===== src/rtl/ppu_arbiter.sv =====
// ppu_arbiter
//   Shares a single ppu_top among NREQ requesters. A round-robin arbiter picks
//   one requester per cycle and issues its operands to the PPU through
//   registered outputs. An in-order tag FIFO records which requester issued
//   each operation, so every PPU result can be routed back to its owner.
//
// Ports
//   clk, rst          clock (rising edge), async active-low reset
//   req_valid/ready   per-requester handshake (ready is one-hot or zero)
//   req_in1/in2/op    packed per-requester operands, requester i at [i*W +: W]
//   ppu_valid_in, ppu_in1, ppu_in2, ppu_op   registered issue to ppu_top
//   ppu_out, ppu_valid_o                     result from ppu_top
//   rsp_valid         one-hot result strobe; rsp_data is the shared result bus
//   inflight          tag FIFO occupancy
//   err_orphan        sticky flag, set by a result that arrives with no tag
module ppu_arbiter #(
  parameter int WORD         = 32,
  parameter int OP_SIZE      = 3,
  parameter int NREQ         = 4,
  parameter int MAX_INFLIGHT = 8,
  localparam int IDW         = $clog2(NREQ),
  localparam int AW          = $clog2(MAX_INFLIGHT),
  localparam int CW          = AW + 1
) (
  input  logic                    clk,
  input  logic                    rst,
  input  logic [NREQ-1:0]         req_valid,
  output logic [NREQ-1:0]         req_ready,
  input  logic [NREQ*WORD-1:0]    req_in1,
  input  logic [NREQ*WORD-1:0]    req_in2,
  input  logic [NREQ*OP_SIZE-1:0] req_op,
  output logic                    ppu_valid_in,
  output logic [WORD-1:0]         ppu_in1,
  output logic [WORD-1:0]         ppu_in2,
  output logic [OP_SIZE-1:0]      ppu_op,
  input  logic [WORD-1:0]         ppu_out,
  input  logic                    ppu_valid_o,
  output logic [NREQ-1:0]         rsp_valid,
  output logic [WORD-1:0]         rsp_data,
  output logic [CW-1:0]           inflight,
  output logic                    err_orphan
);

  logic [WORD-1:0]    in1_arr [NREQ];
  logic [WORD-1:0]    in2_arr [NREQ];
  logic [OP_SIZE-1:0] op_arr  [NREQ];

  for (genvar g = 0; g < NREQ; g++) begin : g_unpack
    assign in1_arr[g] = req_in1[g*WORD +: WORD];
    assign in2_arr[g] = req_in2[g*WORD +: WORD];
    assign op_arr[g]  = req_op[g*OP_SIZE +: OP_SIZE];
  end

  logic [IDW-1:0] ptr;
  logic [IDW-1:0] cand;
  logic           cand_found;
  logic [IDW-1:0] idx_id;
  int             idx;

  logic [IDW-1:0] tag_mem [MAX_INFLIGHT];
  logic [AW-1:0]  wr_ptr;
  logic [AW-1:0]  rd_ptr;
  logic [CW-1:0]  count;

  logic full;
  logic push;
  logic pop;

  // Search from ptr+1 upward; iterating from the farthest offset down lets the
  // nearest valid requester overwrite earlier hits and win.
  always_comb begin
    cand_found = 1'b0;
    cand       = '0;
    idx        = 0;
    idx_id     = '0;
    for (int k = NREQ; k >= 1; k--) begin
      idx    = (int'(ptr) + k) % NREQ;
      idx_id = IDW'(idx);
      if (req_valid[idx_id]) begin
        cand_found = 1'b1;
        cand       = idx_id;
      end
    end
  end

  // Grant looks only at the registered count, never at a same-cycle pop, so a
  // full FIFO blocks issue even while a result is being returned.
  assign full      = (count == CW'(MAX_INFLIGHT));
  assign req_ready = (cand_found && !full) ? (NREQ'(1) << cand) : '0;
  assign push      = cand_found && !full;
  assign pop       = ppu_valid_o && (count != '0);
  assign inflight  = count;

  always_ff @(posedge clk) begin
    if (push) tag_mem[wr_ptr] <= cand;
  end

  always_ff @(posedge clk or negedge rst) begin
    if (!rst) begin
      ptr          <= IDW'(NREQ - 1);
      wr_ptr       <= '0;
      rd_ptr       <= '0;
      count        <= '0;
      ppu_valid_in <= 1'b0;
      ppu_in1      <= '0;
      ppu_in2      <= '0;
      ppu_op       <= '0;
      rsp_valid    <= '0;
      rsp_data     <= '0;
      err_orphan   <= 1'b0;
    end else begin
      ppu_valid_in <= push;
      if (push) begin
        ptr     <= cand;
        wr_ptr  <= wr_ptr + AW'(1);
        ppu_in1 <= in1_arr[cand];
        ppu_in2 <= in2_arr[cand];
        ppu_op  <= op_arr[cand];
      end

      if (pop) begin
        rd_ptr    <= rd_ptr + AW'(1);
        rsp_valid <= NREQ'(1) << tag_mem[rd_ptr];
        rsp_data  <= ppu_out;
      end else begin
        rsp_valid <= '0;
      end

      if (ppu_valid_o && (count == '0)) err_orphan <= 1'b1;

      case ({push, pop})
        2'b10:   count <= count + CW'(1);
        2'b01:   count <= count - CW'(1);
        default: count <= count;
      endcase
    end
  end

endmodule


===== config.mk =====
export PLATFORM = ihp-sg13g2
export DESIGN_NAME = ppu_arbiter
export DESIGN_NICKNAME = d
export VERILOG_FILES = /design/src/rtl/ppu_arbiter.sv
export SDC_FILE = /design/constraint.sdc
export NUM_CORES = 1
export LEC_CHECK = 0
export BUFFER_PORTS_ARGS = -buffer_cell sg13g2_buf_2
export CAP_MARGIN = 20
export CORE_MARGIN = 18
export CORE_UTILIZATION = 48
export CTS_CLUSTER_SIZE = 4
export DETAILED_ROUTE_END_ITERATION = 8
export PLACE_DENSITY_LB_ADDON = 0.08
export SLEW_MARGIN = 10
export SYNTH_ARGS = -nofsm -noshare
export SYNTH_HDL_FRONTEND = slang
export SYNTH_SLANG_ARGS = --single-unit

===== constraint.sdc =====
create_clock -name clk -period 1.5 [get_ports clk]
set_input_delay 0.3 -clock clk [delete_from_list [all_inputs] [get_ports clk]]
set_output_delay 0.3 -clock clk [all_outputs]
set_load 0.01 [all_outputs]

==> results by group, run 1 <==
STA
  • Final hold violation count: 0
  • Setup Skew: about 0.0098 ns
  • Final Max Tran Viols: 0
  • Crit share post-route: 1.05
  • Final setup margin: -0.0718 ns
  • Tightest Pin Transition: approximately 0.38 ns
  • Hold_ws: roughly 0.10 ns
  • Setup-failing EPs final: 4
  • RSZ-0062 raised after global routing: true
  • Min cycle time layout: between 1.5 and 2 ns
  • Relative slew slack: 0.849
  • Max-fanout violation count: 1
  • Peak Freq: around 640 MHz

Critical path
  • Worst-path maximum fanout: 5
  • Max incr delay on CP: 0.20 ns
  • Setup crit end kind: primary output
  • Critical path class: flip-flop to primary output
  • WP data required: about 1.2 ns
  • Setup crit start kind: flip-flop
  • Crit-path slowest cell: dfrbpq_2
  • WP data arrival: roughly 1.3 ns
  • Ordered cell list for the critical path: and2_1, a221oi_1, buf_2, and2_2, and2_1, buf_2
  • R2R Setup Slk: about 0.090 ns

Route
  • First DRT Iteration DRCs: between 500 and 600
  • Vias: ~8000
  • 1st-pass router iterations: 4
  • Via density: between 6 and 7
  • DRC: 0
  • Wire length per cell: 33.4 µm
  • DRT antenna net count: 0
  • Routed WL: about 44000 µm

Logic synthesis
  • Post-synthesis sequential area ratio: 0.479
  • Ys Warns: 1
  • Top_reg_cell synth: dfrbpq_1
  • Post-Syn Instances: ~760
  • Unique masters post-synth: 35
  • Largest cells by area after synthesis: dfrbpq_1 (48%), a221oi_1 (7.4%), or4_1 (7.3%), mux2_1 (5.1%), o21ai_1 (4.9%)
  • Largest area contributor in the netlist: dfrbpq_1
  • FF+latch count, synth: 133
  • Mapped cell area: about 14000 µm²
  • Post-synth top area share: 0.479
  • Mapped Avg Cell Area: about 18 µm²

Place
  • DP HPWL: roughly 36000 µm
  • # port buffers: ~420
  • Placed instance area: 18400 µm²
  • Gpl congestion: 0.642

Pwr
  • P per Cell Area: 942 nW/µm²
  • Overall Power: about 19000 µW
  • Leak: around 0.67 µW
  • Worst vdd ir: 13600 µV

Hold path
  • Worst hold path type: input pin to flip-flop

Clock network
  • Clock Path Buffers: 3
  • Clk root buf: buf_8
  • H-Tree Depth: 5
  • CTS clk-pin slew, worst paths: approximately 0.030 ns
  • Num CTS Buffers: 49
  • Sink Count: approximately 130
  • Clock latency on the worst-skew pair: 0.37 ns
  • CTS tree: done

Floorplan
  • Initial Util: 0.486
  • Core area: between 20000 and 30000 µm²
  • Die ar.: about 42000 µm²
  • DIE HEIGHT: approximately 200 µm
  • Row cnt: 44
  • Number of I/O pins: 420
  • Die width: approximately 200 µm
  • Tap Count: 0

GRT
  • Global-route wire length before repair: 64200 µm
  • Total grt overflow: 0
  • Vias in the first global route: around 8500
  • Largest net degree at the start of global routing: 17
  • Tot GR Track Use: 0.138
  • Initial antenna violation count: 0

Cells and area
  • # diodes: 0
  • Layout cell share with drive strength beyond 1: 0.441
  • Synth-to-Final Area Change: 47.6%
  • Nets@finish: roughly 1600
  • Fin area: around 20000 µm²

Status
  • Outcome: finished, violations left
  • Failing checks: max-fanout violations, negative setup slack

Run
  • # Max-Cap Violations: 0
==> synthesized netlist by cell type, types with 8 or more instances <==
cell	n
buf_1	20
o21ai_1	74
or4_1	68
mux2_2	8
dfrbpq_1	133
a21oi_1	62
nand2_1	81
buf_2	38
a221oi_1	69
a21oi_2	10
nor2_1	77
mux2_1	38
buf_4	19
==> per-layer routing <==
metal   GRT usage  up-vias  routed length [µm]
Metal5          0        -                   8
Metal3      0.217      260               19800
Metal1          -     4051                   -
Metal4    0.00502        4                1760
Metal2      0.347     3841               22900
==> final cells by class <==
| cell class | count | area, µm² |
|---|---|---|
| Timing Repair Buffer | 588 | 5820 |
| Multi-Input combinational cell | 535 | 6040 |
| Clock buffer | 49 | 1500 |
| Tie cell | 16 | 116 |
| Sequential cell | 133 | 6520 |
| Clock inverter | 5 | 27.2 |
| Fill cell | 1279 | 7880 |
| Inverter | 4 | 34.5 |
==> through the flow <==
stage           util  setup WS [ns]  cells  TNS, ns
6_report       0.718        -0.0718   1330   -0.266
5_1_grt        0.718         -0.172   1330   -0.659
4_1_cts        0.717        -0.0678   1330   -0.192
3_5_place_dp   0.659        -0.0805   1269    -1.71
3_3_place_gp   0.659        -0.0124   1269  -0.0959
2_1_floorplan      -          0.121    774        0
==> placed cells by master, fill, tap and decap left out, types with 38 or more instances in the layout <==
cell type and n:
buf_8 69, mux2_1 38, a21oi_1 60, dfrbpq_1 129, o21ai_1 74, nor2_1 75, a221oi_1 69, or4_1 68
buf_2 453, nand2_1 81, buf_1 83
==> logic make-up after synthesis <==
family | Yosys count | share of synthesized area
buffers and inverters | 90 | 0.0777
AO/OA/AOI/OAI | 217 | 0.177
flip-flops | 133 | 0.479
multiplexers | 50 | 0.0737
AND/OR/NAND/NOR | 259 | 0.182
other | 1 | 0.000534
XOR/XNOR | 9 | 0.00961
==> what timing repair did <==
| action | CTS | global route |
|---|---|---|
| hold buffers | 0 | 0 |
| pin swaps | 5 | 4 |
| setup buffers | 8 | 1 |
| endpoints found under the hold margin | 0 | 0 |
| gates resized for setup | 11 | 6 |
| endpoints found under the setup margin | 4 | 33 |
==> final timing paths <==
path / startpoint / to / cells after the start
max in group asynchronous: rst / rsp_data[30]$_DFFE_PN0P_ / 3
hold / removal: req_in2[52] / ppu_in2[20]$_DFFE_PN0P_ / 3
setup reg to reg: ptr[0]$_DFFE_PN1P_ / ppu_in2[16]$_DFFE_PN0P_ / 10
hold reg to reg: err_orphan$_DFFE_PN0P_ / err_orphan$_DFFE_PN0P_ / 1
setup / recovery: ptr[0]$_DFFE_PN1P_ / req_ready[2] / 6
min in group asynchronous: rst / rsp_data[0]$_DFFE_PN0P_ / 2
==> registers in the layout (all words and copies together), names as in the netlist, 2 cells and up <==
| name | count |
|---|---|
| rd_ptr | 3 |
| rsp_valid | 4 |
| wr_ptr | 3 |
| ppu_in2 | 32 |
| inflight | 4 |
| ppu_op | 3 |
| tag_mem | 16 |
| ppu_in1 | 32 |
| rsp_data | 32 |
| ptr | 2 |
==> critical path: cells and delay by family (launching register included) <==
kind | cells | cell delay [ns]
buffers and inverters | 2 | 0.23
DFF | 1 | 0.20
AOI/OAI and AO/OA | 1 | 0.18
and+or+nand+nor | 3 | 0.30
==> report_power, final <==
part	internal (µW)	switching, µW	total [µW]
clock	3170	1340	4510
combinational	3450	3320	6770
sequential	6960	655	7620
Power figures use the tool's default switching activity.
==> inputs of run 2 (changes only) <==
- TNS_END_PERCENT: default -> 20
==> run 2 against run 1 <==
Via count fell by 0.18%. The flow still finishes with violations (max-fanout violations, negative setup slack). Worst hold slack improved by 0.0026 ns. Global-route usage barely moved. Core utilization fell by 0.21 points. Worst setup slack improved by 0.0079 ns. Final area fell by 0.30%. Critical endpoint unchanged. Non-clock buffer count fell by 4. Register-to-register slack improved by 0.05 ns. Die area did not move.
==> results by group, run 2 (same netlist as run 1, synthesis figures left out) <==
Route
  • Via density: between 6 and 7
  • Wire length per cell: about 33 µm
  • First DRT Iteration DRCs: slightly below 500
  • DRT antenna net count: 0
  • 1st-pass router iterations: 4
  • Metal4 WL: around 1800 µm
  • DRC: 0
  • Routed wl Metal3: ~20000 µm
  • WL Metal2: 22800 µm
  • Routed WL: 44400 µm
  • Vias: 8141

Pwr
  • Part of the power in the clock network: 0.239
  • Leak: about 0.68 µW
  • P per Cell Area: 941 nW/µm²
  • Comb power frac: 0.357
  • Psw: roughly 5300 µW
  • Sequential Power Share: 0.404
  • Switch share: 0.281
  • Worst vdd ir: between 10000 and 15000 µV
  • Pint: around 14000 µW

Hold path
  • Worst hold path cell count: 3
  • Hold Crit Start: req_in2[52]
  • Hold path endpoint: ppu_in2[20]$_DFFE_PN0P_
  • Worst hold path type: input pin to flip-flop

STA
  • Tightest Pin Transition: 0.373 ns
  • Min cycle time layout: approximately 1.6 ns
  • RSZ-0062 raised after global routing: true
  • Final Max Tran Viols: 0
  • Peak Freq: approximately 640 MHz
  • Final hold violation count: 0
  • Final setup margin: -0.0639 ns
  • Max-fanout violation count: 1
  • Setup-failing EPs final: 4
  • Relative slew slack: 0.851
  • Total Neg Setup Slack: -0.190 ns
  • Setup Skew: 0.0117 ns
  • Crit share post-route: 1.04

Clock network
  • Clock Path Buffers: 3
  • Sink Count: 133
  • CTS tree: done
  • H-Tree Depth: 5
  • Hold Buf Count CTS: 0
  • Clock latency on the worst-skew pair: 0.37 ns
  • Num CTS Buffers: just under 50
  • CTS clk-pin slew, worst paths: 0.03 ns
  • Clk root buf: buf_8

Floorplan
  • Row cnt: 44
  • Initial Util: 0.486
  • DIE HEIGHT: roughly 200 µm
  • Number of I/O pins: 420
  • Die width: between 200 and 250 µm
  • Die ar.: 41700 µm²
  • Core area: 27900 µm²
  • Tap Count: 0

Cells and area
  • Core Util, Final: 0.716
  • Layout cell share with drive strength beyond 1: 0.442
  • Commonest non-fill, non-tap cell in the layout: buf_2
  • Most frequent cells in the layout: buf_2 (455), dfrbpq_1 (130), nand2_1 (81), buf_1 (79), nor2_1 (75)
  • Nets@finish: 1630
  • Fin area: between 20000 and 25000 µm²
  • # diodes: 0
  • Synth-to-Final Area Change: 47.2%
  • # fillers: between 1000 and 1500
  • Top flop regs: ppu_in1: 32 flops, ppu_in2: 32 flops, rsp_data: 32 flops

Place
  • Placed instance area: roughly 18000 µm²
  • # port buffers: 419
  • Gpl congestion: about 0.64
  • DP HPWL: 36400 µm

Critical path
  • R2R Setup Slk: about 0.14 ns
  • Reg-to-Reg Start: ptr[0]$_DFFE_PN1P_
  • WP data required: ~1.2 ns
  • Worst-path maximum fanout: 6
  • Critical R2R Capture: ppu_in1[8]$_DFFE_PN0P_
  • Setup crit start kind: flip-flop
  • Critical path class: flip-flop to primary output
  • WP data arrival: between 1 and 1.5 ns
  • Reg2Reg Depth: 8
  • Setup crit end kind: primary output

Status
  • Failing checks: max-fanout violations, negative setup slack
  • Outcome: finished, violations left

GRT
  • Vias in the first global route: about 8500
  • Total grt overflow: 0
  • Initial antenna violation count: 0
  • Tot GR Track Use: 0.138
  • Global-route wire length before repair: around 64000 µm
  • Largest net degree at the start of global routing: 17

Run
  • # Max-Cap Violations: 0
-- run 2: cell types whose count changed in the layout (fill, tap and decap cells not counted), sizes merged --
cell and change:
buf -4
-- run 2: worst max-delay path by stage --
stage	startpoint	to	slack, ns	depth (start not counted)
floorplan	req_valid[0]	req_ready[2]	0.12	7
global placement	req_valid[1]	ppu_in2[20]$_DFFE_PN0P_	-0.01	8
detailed placement	req_valid[0]	ppu_in2[8]$_DFFE_PN0P_	-0.08	9
CTS	ptr[0]$_DFFE_PN1P_	req_ready[0]	-0.07	7
global route	ptr[0]$_DFFE_PN1P_	req_ready[3]	-0.18	6
finish	ptr[0]$_DFFE_PN1P_	req_ready[2]	-0.06	7
-- run 2: layout make-up --
type                            instances  area, µm²  share of cell area
Sequential cell                       133       6520               0.326
Multi-Input combinational cell        535       6040               0.302
Clock buffer                           49       1500              0.0752
Clock inverter                          5       27.2             0.00136
Tie cell                               16        116             0.00580
Inverter                                4       34.5             0.00172
Timing Repair Buffer                  584       5770               0.288
-- run 2: layer usage --
layer / part of all wire / global-route usage / vias up
Metal5: 0.00029 / 0 / -
Metal2: 0.51 / 0.345 / 3842
Metal3: 0.45 / 0.217 / 251
Metal1: - / - / 4042
Metal4: 0.040 / 0.00502 / 6
-- run 2: through the flow --
step,hold WS [ns],std cells,setup slack [ns],power [µW]
floorplan,0.262,774,0.121,11200
global placement,0.277,1269,-0.0124,14100
detailed placement,0.282,1269,-0.0805,14200
CTS,0.0790,1326,-0.0687,18800
global route,0.0692,1326,-0.182,19700
finish,0.107,1326,-0.0639,18800
-- run 2: power by group through the flow --
stage                     Sequential [µW]  Combinational, µW  Clock, µW
after detailed placement             7620               6600          0
after global routing                 7740               7230       4710
final                                7610               6710       4500
after CTS                            7620               6690       4530
after floorplan                      7650               3570          0
after global placement               7580               6540          0
-- run 2: worst max-delay path, stage by stage, from the launching register on --
cell      delay, ns
dfrbpq_2       0.20
nand2_1        0.05
a21oi_2        0.10
nor3_2         0.16
buf_8          0.13
buf_8          0.08
and2_1         0.09
buf_2          0.08
-- run 2: timing repair --
action                                 4_1_cts  5_1_grt
setup buffers                                4        1
resized for setup                            9        3
gates cloned                                 0        0
setup endpoints to repair                    4       33
endpoints found under the hold margin        0        0
pin swaps                                    2        5
==> inputs of run 3 (changes only) <==
- CELL_PAD_IN_SITES_DETAIL_PLACEMENT: default -> 1
- CELL_PAD_IN_SITES_GLOBAL_PLACEMENT: default -> 2
- CORE_UTILIZATION: 48 -> 29
==> run 3 against run 2 <==
The flow still finishes with violations (max-fanout violations, negative setup slack). Combinational power rose by 5.2%. Routed wire length grew 14%. Cell count up 1.3%.
==> results by group, run 3 (same netlist as run 1, synthesis figures left out) <==
Clock network
  • Clock latency on the worst-skew pair: approximately 0.37 ns
  • CTS clk-pin slew, worst paths: around 0.030 ns
  • Num CTS Buffers: 49
  • H-Tree Depth: 5
  • Clock Path Buffers: 3
  • CTS tree: done
  • Sink Count: between 100 and 150
  • Clk root buf: buf_8

Route
  • DRT antenna net count: 0
  • WL Metal2: 26400 µm
  • Routed wl Metal3: 23700 µm
  • Metal4 WL: roughly 570 µm
  • First DRT Iteration DRCs: between 300 and 400
  • Routed WL: 50700 µm
  • Via density: 5.99
  • Vias: 8042
  • 1st-pass router iterations: 4
  • Wire length per cell: around 38 µm
  • DRC: 0

Place
  • # port buffers: between 400 and 500
  • DP HPWL: between 40000 and 50000 µm
  • Gpl congestion: 0.607
  • Placed instance area: between 15000 and 20000 µm²

Floorplan
  • DIE HEIGHT: roughly 250 µm
  • Number of I/O pins: 420
  • Die width: about 250 µm
  • Die ar.: 63800 µm²
  • Initial Util: 0.292
  • Tap Count: 0
  • Core area: 46500 µm²
  • Row cnt: 57

Pwr
  • Leak: ~1.7 µW
  • P per Cell Area: 950 nW/µm²
  • Overall Power: between 15000 and 20000 µW
  • Worst vdd ir: between 20000 and 25000 µV

Status
  • Outcome: finished, violations left
  • Failing checks: max-fanout violations, negative setup slack

Cells and area
  • Register area: 6520 µm²
  • Top flop regs: ppu_in1: 32 flops, ppu_in2: 32 flops, rsp_data: 32 flops
  • Commonest non-fill, non-tap cell in the layout: buf_2
  • Nets@finish: roughly 1600
  • Core Util, Final: 0.433
  • # fillers: ~3300
  • # diodes: 0
  • Multi-input logic area: roughly 6000 µm²
  • Layout cell share with drive strength beyond 1: 0.438
  • Most frequent cells in the layout: buf_2 (457), dfrbpq_1 (131), buf_1 (95), nand2_1 (81), nor2_1 (75)
  • Fin area: about 20000 µm²
  • Synth-to-Final Area Change: 48.3%

STA
  • RSZ-0062 raised after global routing: true
  • Peak Freq: about 650 MHz
  • Setup Skew: approximately 0.0073 ns
  • Relative slew slack: 0.891
  • Min cycle time layout: approximately 1.5 ns
  • Setup-failing EPs final: 3
  • Final Max Tran Viols: 0
  • Crit share post-route: 1.02
  • Total Neg Setup Slack: -0.0851 ns
  • Max-fanout violation count: 1
  • Final setup margin: -0.0350 ns
  • Tightest Pin Transition: 0.273 ns
  • Final hold violation count: 0

Critical path
  • Critical path class: flip-flop to primary output
  • Worst-path maximum fanout: 8
  • R2R Setup Slk: roughly 0.10 ns
  • WP data arrival: 1.23 ns
  • Setup crit start kind: flip-flop
  • WP data required: around 1.2 ns
  • Setup crit end kind: primary output

Run
  • # Max-Cap Violations: 0

GRT
  • Largest net degree at the start of global routing: 17
  • Global-route wire length before repair: a little over 70000 µm
  • Vias in the first global route: ~9000
  • Initial antenna violation count: 0
  • Total grt overflow: 0
  • Tot GR Track Use: 0.102

Hold path
  • Worst hold path type: input pin to flip-flop
run 3: changes by cell type in the layout (fill, tap and decap cells not counted):
cell | previous run | this run
buf_1 | 79 | 95
buf_2 | 455 | 457
buf_4 | 15 | 13
and2_1 | 5 | 4
and2_2 | 1 | 2
buf_16 | 17 | 18
dfrbpq_1 | 130 | 131
dfrbpq_2 | 3 | 2
inv_1 | 8 | 7
inv_2 | 0 | 1
run 3: worst max-delay path: stages (launching register included):
cell and delay, ns:
dfrbpq_2 0.19, nand2_1 0.05, a21oi_2 0.10, or3_1 0.20, buf_8 0.10, buf_16 0.08, nor2_2 0.06, buf_8 0.08
run 3: layer usage:
metal | vias up | track usage | part of all wire
Metal1 | 4071 | - | -
Metal2 | 3855 | 0.245 | 0.52
Metal4 | 0 | 0 | 0.011
Metal5 | - | 0 | 0
Metal3 | 116 | 0.172 | 0.47
run 3: layout make-up:
| cell class | count | area share |
|---|---|---|
| multi-input combinational | 535 | 0.300 |
| tie | 16 | 0.00576 |
| inverter | 4 | 0.00180 |
| timing repair buffer | 601 | 0.294 |
| sequential | 133 | 0.323 |
| clock buffer | 49 | 0.0746 |
| clock inverter | 5 | 0.00135 |
run 3: worst paths after layout:
path,cells past startpoint,startpoint,end
hold / removal,3,req_in2[53],ppu_in2[21]$_DFFE_PN0P_
setup / recovery,7,ptr[0]$_DFFE_PN1P_,req_ready[0]
max in group asynchronous,3,rst,ppu_in2[22]$_DFFE_PN0P_
min in group asynchronous,1,rst,ppu_in1[28]$_DFFE_PN0P_
setup reg to reg,10,ptr[0]$_DFFE_PN1P_,ppu_in2[15]$_DFFE_PN0P_
hold reg to reg,1,err_orphan$_DFFE_PN0P_,err_orphan$_DFFE_PN0P_
run 3: power breakdown:
part           switching (µW)  total (µW)  internal, µW
clock network            1370        4540          3170
logic                    3510        7060          3550
registers                 600        7550          6950
run 3: stage by stage:
| step | setup slack, ns | instances | hold WS (ns) |
|---|---|---|---|
| floorplan | 0.121 | 774 | 0.262 |
| global placement | -0.0987 | 1281 | 0.275 |
| detailed placement | -0.0983 | 1281 | 0.277 |
| CTS | -0.0587 | 1341 | 0.0804 |
| global route | -0.128 | 1343 | 0.0813 |
| finish | -0.0350 | 1343 | 0.102 |
run 3: timing repair:
item                       4_1_cts  5_1_grt
pin swaps                        8        2
resized for setup               11        6
hold buffers                     0        0
setup endpoints to repair        4        5
setup buffers                    8        2
gates cloned                     0        0
